`src/rtl/gmii_pkg.sv`:
```
// Shared constants, state encoding and width helper for the GMII transmit scheduler.
package gmii_pkg;

  localparam logic [7:0] PREAMBLE_BYTE = 8'h55;
  localparam logic [7:0] SFD_BYTE      = 8'hD5;

  typedef enum logic [2:0] {
    IDLE,
    PREAMBLE,
    SFD,
    DATA,
    DRAIN,
    IFG
  } tx_state_t;

  // Width of a source index; a single source still needs one bit.
  function automatic int idx_width(input int n);
    return (n > 1) ? $clog2(n) : 1;
  endfunction

endpackage

```
`src/rtl/rr_arbiter.sv`:
```
// Round-robin arbiter: grants the first requester at or after the pointer
// and moves the pointer just past the winner when the grant is taken.
module rr_arbiter
  import gmii_pkg::*;
#(
  parameter int NUM_SRC = 2
) (
  input  logic                          clk,
  input  logic                          rst,
  input  logic [NUM_SRC-1:0]            req,
  input  logic                          en,
  output logic [NUM_SRC-1:0]            grant,
  output logic [idx_width(NUM_SRC)-1:0] grant_idx
);

  localparam int IW = idx_width(NUM_SRC);

  logic [IW-1:0] ptr;
  logic [IW-1:0] cand;
  logic          found;

  // Rotating-priority search starting at the pointer.
  // NOTE: every variable written in always_comb gets a default first, so no path can infer a latch.
  always_comb begin
    grant     = '0;
    grant_idx = '0;
    found     = 1'b0;
    cand      = '0;
    for (int i = 0; i < NUM_SRC; i++) begin
      cand = IW'((int'(ptr) + i) % NUM_SRC);
      if (!found && req[cand]) begin
        found       = 1'b1;
        grant[cand] = 1'b1;
        grant_idx   = cand;
      end
    end
  end

  // Advance the pointer past the winner whenever a grant is taken.
  // NOTE: sequential state uses non-blocking assignments so every flop samples pre-edge values.
  always_ff @(posedge clk or posedge rst) begin
    if (rst) begin
      ptr <= '0;
    end else if (en && found) begin
      ptr <= (grant_idx == IW'(NUM_SRC - 1)) ? '0 : grant_idx + IW'(1);
    end
  end

endmodule

```
`src/rtl/gmii_tx_scheduler.sv`:
```
// Round-robin frame scheduler onto a GMII transmit interface: preamble/SFD
// insertion, cut-through payload, underrun signalling with drain, and IFG.
module gmii_tx_scheduler
  import gmii_pkg::*;
#(
  parameter int NUM_SRC      = 2,
  parameter int PREAMBLE_LEN = 7,
  parameter int IFG_CYCLES   = 12
) (
  input  logic                          clk,
  input  logic                          rst,
  input  logic [8*NUM_SRC-1:0]          s_data,
  input  logic [NUM_SRC-1:0]            s_valid,
  input  logic [NUM_SRC-1:0]            s_last,
  output logic [NUM_SRC-1:0]            s_ready,
  output logic [7:0]                    gmii_txd,
  output logic                          gmii_tx_en,
  output logic                          gmii_tx_er,
  output logic                          busy,
  output logic [idx_width(NUM_SRC)-1:0] grant_idx
);

  localparam int IW      = idx_width(NUM_SRC);
  localparam int CNT_MAX = (PREAMBLE_LEN > IFG_CYCLES) ? PREAMBLE_LEN : IFG_CYCLES;
  localparam int CNT_W   = $clog2(CNT_MAX + 1);

  tx_state_t          state, state_nxt;
  logic [CNT_W-1:0]   cnt, cnt_nxt;
  logic [IW-1:0]      grant_nxt;
  logic [7:0]         txd_nxt;
  logic               en_nxt;
  logic               er_nxt;

  logic               arb_en;
  logic [NUM_SRC-1:0] arb_grant;
  logic [IW-1:0]      arb_idx;

  logic               sel_valid;
  logic               sel_last;
  logic [7:0]         sel_data;

  rr_arbiter #(
    .NUM_SRC (NUM_SRC)
  ) u_arb (
    .clk       (clk),
    .rst       (rst),
    .req       (s_valid),
    .en        (arb_en),
    .grant     (arb_grant),
    .grant_idx (arb_idx)
  );

  assign busy = (state != IDLE);

  // Route the granted source's byte stream to the line datapath.
  always_comb begin
    sel_valid = 1'b0;
    sel_last  = 1'b0;
    sel_data  = '0;
    for (int i = 0; i < NUM_SRC; i++) begin
      if (grant_idx == IW'(i)) begin
        sel_valid = s_valid[i];
        sel_last  = s_last[i];
        sel_data  = s_data[8*i +: 8];
      end
    end
  end

  // Accept strobe: follows valid while forwarding, forced high while draining.
  always_comb begin
    s_ready = '0;
    for (int i = 0; i < NUM_SRC; i++) begin
      if (grant_idx == IW'(i)) begin
        if (state == SFD || state == DATA) begin
          s_ready[i] = s_valid[i];
        end else if (state == DRAIN) begin
          s_ready[i] = 1'b1;
        end
      end
    end
  end

  // Next state and next line byte; the line registers lag the state by one cycle.
  always_comb begin
    state_nxt = state;
    cnt_nxt   = cnt;
    grant_nxt = grant_idx;
    txd_nxt   = '0;
    en_nxt    = 1'b0;
    er_nxt    = 1'b0;
    arb_en    = 1'b0;
    case (state)
      IDLE: begin
        arb_en = 1'b1;
        if (|arb_grant) begin
          grant_nxt = arb_idx;
          state_nxt = PREAMBLE;
          cnt_nxt   = CNT_W'(1);
          txd_nxt   = PREAMBLE_BYTE;
          en_nxt    = 1'b1;
        end
      end
      PREAMBLE: begin
        en_nxt = 1'b1;
        if (cnt >= CNT_W'(PREAMBLE_LEN)) begin
          txd_nxt   = SFD_BYTE;
          state_nxt = SFD;
          cnt_nxt   = '0;
        end else begin
          txd_nxt = PREAMBLE_BYTE;
          cnt_nxt = cnt + CNT_W'(1);
        end
      end
      SFD, DATA: begin
        en_nxt = 1'b1;
        if (sel_valid) begin
          txd_nxt = sel_data;
          if (sel_last) begin
            // The IFG state's first cycle still shows this byte, so count from 0.
            state_nxt = IFG;
            cnt_nxt   = '0;
          end else begin
            state_nxt = DATA;
          end
        end else begin
          er_nxt    = 1'b1;
          state_nxt = DRAIN;
        end
      end
      DRAIN: begin
        if (sel_valid && sel_last) begin
          // Line is already idle here, so the first IFG cycle is a low cycle.
          state_nxt = IFG;
          cnt_nxt   = CNT_W'(1);
        end
      end
      IFG: begin
        if (cnt >= CNT_W'(IFG_CYCLES)) begin
          state_nxt = IDLE;
        end else begin
          cnt_nxt = cnt + CNT_W'(1);
        end
      end
      default: state_nxt = IDLE;
    endcase
  end

  // State, counter, grant and registered line outputs.
  always_ff @(posedge clk or posedge rst) begin
    if (rst) begin
      state      <= IDLE;
      cnt        <= '0;
      grant_idx  <= '0;
      gmii_txd   <= '0;
      gmii_tx_en <= 1'b0;
      gmii_tx_er <= 1'b0;
    end else begin
      state      <= state_nxt;
      cnt        <= cnt_nxt;
      grant_idx  <= grant_nxt;
      gmii_txd   <= txd_nxt;
      gmii_tx_en <= en_nxt;
      gmii_tx_er <= er_nxt;
    end
  end

endmodule

```
`config.mk`:
```
export PLATFORM = ihp-sg13g2
export DESIGN_NAME = gmii_tx_scheduler
export DESIGN_NICKNAME = d
export VERILOG_FILES = /design/src/rtl/gmii_pkg.sv /design/src/rtl/rr_arbiter.sv /design/src/rtl/gmii_tx_scheduler.sv
export SDC_FILE = /design/constraint.sdc
export NUM_CORES = 1
export LEC_CHECK = 0
export BUFFER_PORTS_ARGS = -buffer_cell sg13g2_buf_2
export CORE_AREA = 24 24 87 90
export DETAILED_ROUTE_END_ITERATION = 6
export DIE_AREA = 0 0 111 114
export PLACE_DENSITY = 0.86
export SETUP_SLACK_MARGIN = 0.1
export SYNTH_ARGS = -nofsm -noshare
export SYNTH_HDL_FRONTEND = slang
export SYNTH_SLANG_ARGS = --single-unit
```
`constraint.sdc`:
```
create_clock -name clk -period 2.6 [get_ports clk]
set_clock_uncertainty 0.1 [all_clocks]
set_input_delay 0.52 -clock clk [delete_from_list [all_inputs] [get_ports clk]]
set_output_delay 0.52 -clock clk [all_outputs]
set_load 0.02 [all_outputs]
```
# After elaboration in Yosys (flattened, before gate mapping)
# Index checks and enable logic that the tools add are counted.
# totals
regBits,19
latchBits,0
ramBits,0
mem_bits_ro,0
inputBits,22
output_inout_bits,14
elab_cells,91
n_memories,0
# op_classes
n_addsub,3
n_mul,0
div,0
n_lt_le_gt_ge,6
eq_ne,12
n_shift,0
mux,46
bitwise,1
n_reduce_logical,16
# ops
cell,n
4-bit two-way mux,6
8-bit two-way mux,3
8-bit one-hot mux with 3 select lines,1
1-bit two-way mux,22
4-bit one-hot mux with 5 select lines,1
3-bit two-way mux,6
3-bit one-hot mux with 5 select lines,1
"2-bit inequality test, second input constant",6
7-bit two-way mux,1
"3-bit by 2-bit equality test with 1-bit output, second input constant",2
"3-bit equality test, second input constant",2
6-bit AND reduction,1
1-bit logical AND,5
5-bit nonzero test,1
"4-bit by 1-bit adder with 4-bit output, second input constant",1
"4-bit by 3-bit >= comparator with 1-bit output, second input constant",1
"4-bit >= comparator, second input constant",1
"1-bit by 2-bit < comparator with 1-bit output, second input constant",2
2-bit two-way mux,2
4-bit AND reduction,1
2-bit OR reduction,2
"3-bit by 1-bit equality test with 1-bit output, second input constant",1
3-bit logical NOT,1
3-bit nonzero test,1
other kinds (10),13

# Longest topological paths before layout
# depth
word_depth,10
ltp_mapped,5
ltp_nobuf,4

# By module
# Synthesis repeated with hierarchy kept, for this count alone.
# unflattened
hier_cells,143
hier_area_um2,2139.0
# by_module_without_submodules
module,n_inst,cells_each,area_each_um2,seq_area_each_um2
gmii_tx_scheduler,1,133,2017.4,881.8
rr_arbiter,1,10,121.6,49.0

# Worst setup path after synthesis
# OpenSTA, ideal clock, no wires.
# synth_timing
kind,input port to output port
start,input port s_valid[0]
end,output port s_ready[0]
t_arrival_ps,722
required_time_ps,1980
setup_slack_ps,1258
stages,2
path_buffers,0
cell_sequence,a21oi_1 -> nor2_1
# synth_between
elab_chain_cells,2
# synth_lines
item,line_no,rtl
"start, declared",gmii_tx_scheduler.sv:13,"input logic [NUM_SRC-1:0] s_valid,"
1-bit two-way mux,gmii_tx_scheduler.sv:74,if (state == SFD || state == DATA) begin
1-bit two-way mux,gmii_tx_scheduler.sv:73,if (grant_idx == IW'(i)) begin
"end, declared",gmii_tx_scheduler.sv:15,"output logic [NUM_SRC-1:0] s_ready,"
# No other way between the ends.

# Final worst setup path
# layout_timing
start,register state[1]
end,output port s_ready[1]
# layout_between
elab_chain_cells,4
word_cells_on_any_way,7
cone_classes,eq/ne (3); mux (3); reduce/logical (1)
# layout_lines
item,line_no,rtl
"start, declared",gmii_tx_scheduler.sv:27,"tx_state_t state, state_nxt;"
"start signal, assigned",gmii_tx_scheduler.sv:158,state <= state_nxt;
3-bit equality test / 3-bit by 2-bit equality test with 1-bit output (equally long branches),"gmii_tx_scheduler.sv:76, gmii_tx_scheduler.sv:74",
1-bit two-way mux / 1-bit logical OR (equally long branches),"gmii_tx_scheduler.sv:76, gmii_tx_scheduler.sv:74",
1-bit two-way mux (*),gmii_tx_scheduler.sv:74,
1-bit two-way mux (*),gmii_tx_scheduler.sv:73,
# Every way passes the cells marked *; elsewhere a longest branch is shown, timed or not.

==> impl_metrics.ini <==
[layout]
multiInputGateArea_sq_um = 891
seqCellArea_sq_um = 931
diodes = 0
drive_gt1_share_pct = 24.0
area_growth_pct = 19.2
fillers = 210
final_area_sq_um = 2310
fin_util_pct = 60.7
nets = 198

[clock_tree]
cts_root_buf = buf_2
postCtsSetupBuffers = 0
cts_made_buffers = 5
clk_pin_slew_ps = 60
postCtsHoldBufs = 0
htreeDepth = 2
clock_path_buffers = 2
ctsResizeCount = 0
clk_latency_ps = 190
cts.sinks = 19
cts_tree = done

[timing]
rsz0062_at_grt = false
drv_fanout = 0
finalMaxSlewViolations = 0
finalHoldViolCount = 0
setup_violations = 0
max_freq_mhz = 624
post-route-min-period_ps = 1600
tns_ps = 0
finalCritPeriodShare_pct = 61.7
tightest_slew_ps = 349
slew_headroom_pct = 86.1

[run_status]
status = finished, final reports clean

[routing]
wl_metal4_um = 154
wl_per_cell_um = 24.1
drt-metal2-wl_um = 2430
num_vias = 1038
viasPerCell = 5.93
first_iter_violations = 85
firstDrtPassIters = 4
route.detailed.drc = 0
drt_wl_total_um = 4210
final_antenna_net_count = 0
route.metal3.wl_um = 1630

[placed_design]
placed_area_sq_um = 2260
portBuffers = 35
routabilityCongestion = 0.504
dpl.hpwl_um = 3550

[synthesis]
synthTopCellsByCount = dfrbpq_1 (19), a21oi_1 (16), o21ai_1 (13)
syn_avg_cell_area_sq_um = 14.8
synth_cell_types = 23
yosysTopAreaCell = dfrbpq_1
ys_ff_latch = 19
synthCells = 131
ys_seq_area_share_pct = 48.1
mappedNetlistNets = 153
ys_top_cells_by_area = dfrbpq_1 (48%), a21oi_1 (7.5%), o21ai_1 (6.1%)
synth.most_common_cell = dfrbpq_1
syn_area_sq_um = 1940
dominantRegCellSynth = dfrbpq_1
yosysWarnings = 1
synth_top_area_share_pct = 48.1

[pwr]
p_leak_nw = 106
vdd_drop_max_uv = 2090
power_per_cell_area_nw_per_um2 = 463

[worst_setup_path]
arrival_ps = 980
cp_max_fo = 7
crit_path_end_kind = primary output
required_ps = 1980
path_class = flop to primary output
start_kind = flop

[floorplanning]
core_sq_um = 3800
die-area_sq_um = 12700
io_pins = 36
start_util_pct = 50.9
die_x_um = 111
die_y_um = 114
num_tap_cells = 0
fp-row-count = 16

[global_route]
gr-usage-all-layers_pct = 4.77
antenna_found_initial = 0
grt_pass1_wl_um = 6520
grt_max_degree = 9
grt_pass1_vias = 1034
grt-ovfl-total = 0

[min_path]
hp-class = flop to flop

[job]
cap_violations = 0
-- cells by family (layout without fill, tap and decap cells) --
logic type	Yosys count	after routing	synth area share (%)
AO/OA/AOI/OAI	38	38	19.2
flip-flops	19	19	48.1
AND/OR/NAND/NOR	58	58	26.8
buffers and inverters	16	60	5.90
-- final cells by class --
| cell class | instances | area share, % |
|---|---|---|
| clock inverter | 1 | 0.236 |
| sequential | 19 | 40.3 |
| timing repair buffer | 42 | 16.0 |
| clock buffer | 5 | 1.97 |
| multi-input combinational | 96 | 38.6 |
| inverter | 12 | 2.91 |
-- registers in the layout, indices dropped and copies added, names as in the netlist --
| register | count |
|---|---|
| gmii_tx_en | 1 |
| cnt | 4 |
| u_arb.ptr | 1 |
| gmii_tx_er | 1 |
| grant_idx | 1 |
| state | 3 |
| gmii_txd | 8 |
-- where the power goes --
part | total, mW | switching [mW] | internal, mW
logic | 0.381 | 0.223 | 0.158
clock network | 0.101 | 0.0611 | 0.0394
registers | 0.587 | 0.0511 | 0.536
-- placed cells by master, fill, tap and decap left out, types with 5 or more instances in the layout --
cell type	instances
buf_2	40
dfrbpq_1	19
a21oi_1	16
o21ai_1	13
inv_1	12
and2_1	12
nor2_1	12
nand2_1	9
buf_1	7
nand2b_1	5
a22oi_1	5
-- through the flow --
step           hold slack [ps]  worst slack (ps)  instances  total power, mW
6_report                   211               997        175             1.07
2_1_floorplan              170              1260        131            0.854
4_1_cts                    209               987        175             1.07
3_5_place_dp               190              1120        169            0.976
3_3_place_gp               188              1130        169            0.956
5_1_grt                    229               899        175             1.13
-- worst paths after layout --
path / from / to / slack (ps) / cells past startpoint
max: state[1] / s_ready[1] / 1000 / 5
min reg2reg: u_arb.ptr / u_arb.ptr / 210 / 1
min: u_arb.ptr / u_arb.ptr / 210 / 1
max reg2reg: state[2] / cnt[1] / 1280 / 5
min in group asynchronous: rst / gmii_txd[7] / 510 / 2
max in group asynchronous: rst / gmii_txd[1] / 1590 / 3
-- per-layer routing --
layer   global-route usage (%)  part of all wire [%]
Metal5                       0                     0
Metal4                       0                   3.7
Metal3                    6.31                    39
Metal2                    13.8                    58
-- critical path, cell delays in order, from the launching register on --
cell and delay, ps:
dfrbpq_1 260, inv_2 100, nor2_1 150, a21oi_1 100
nor2_1 70, buf_2 120
No activity file was read; power rests on OpenSTA's default activity.
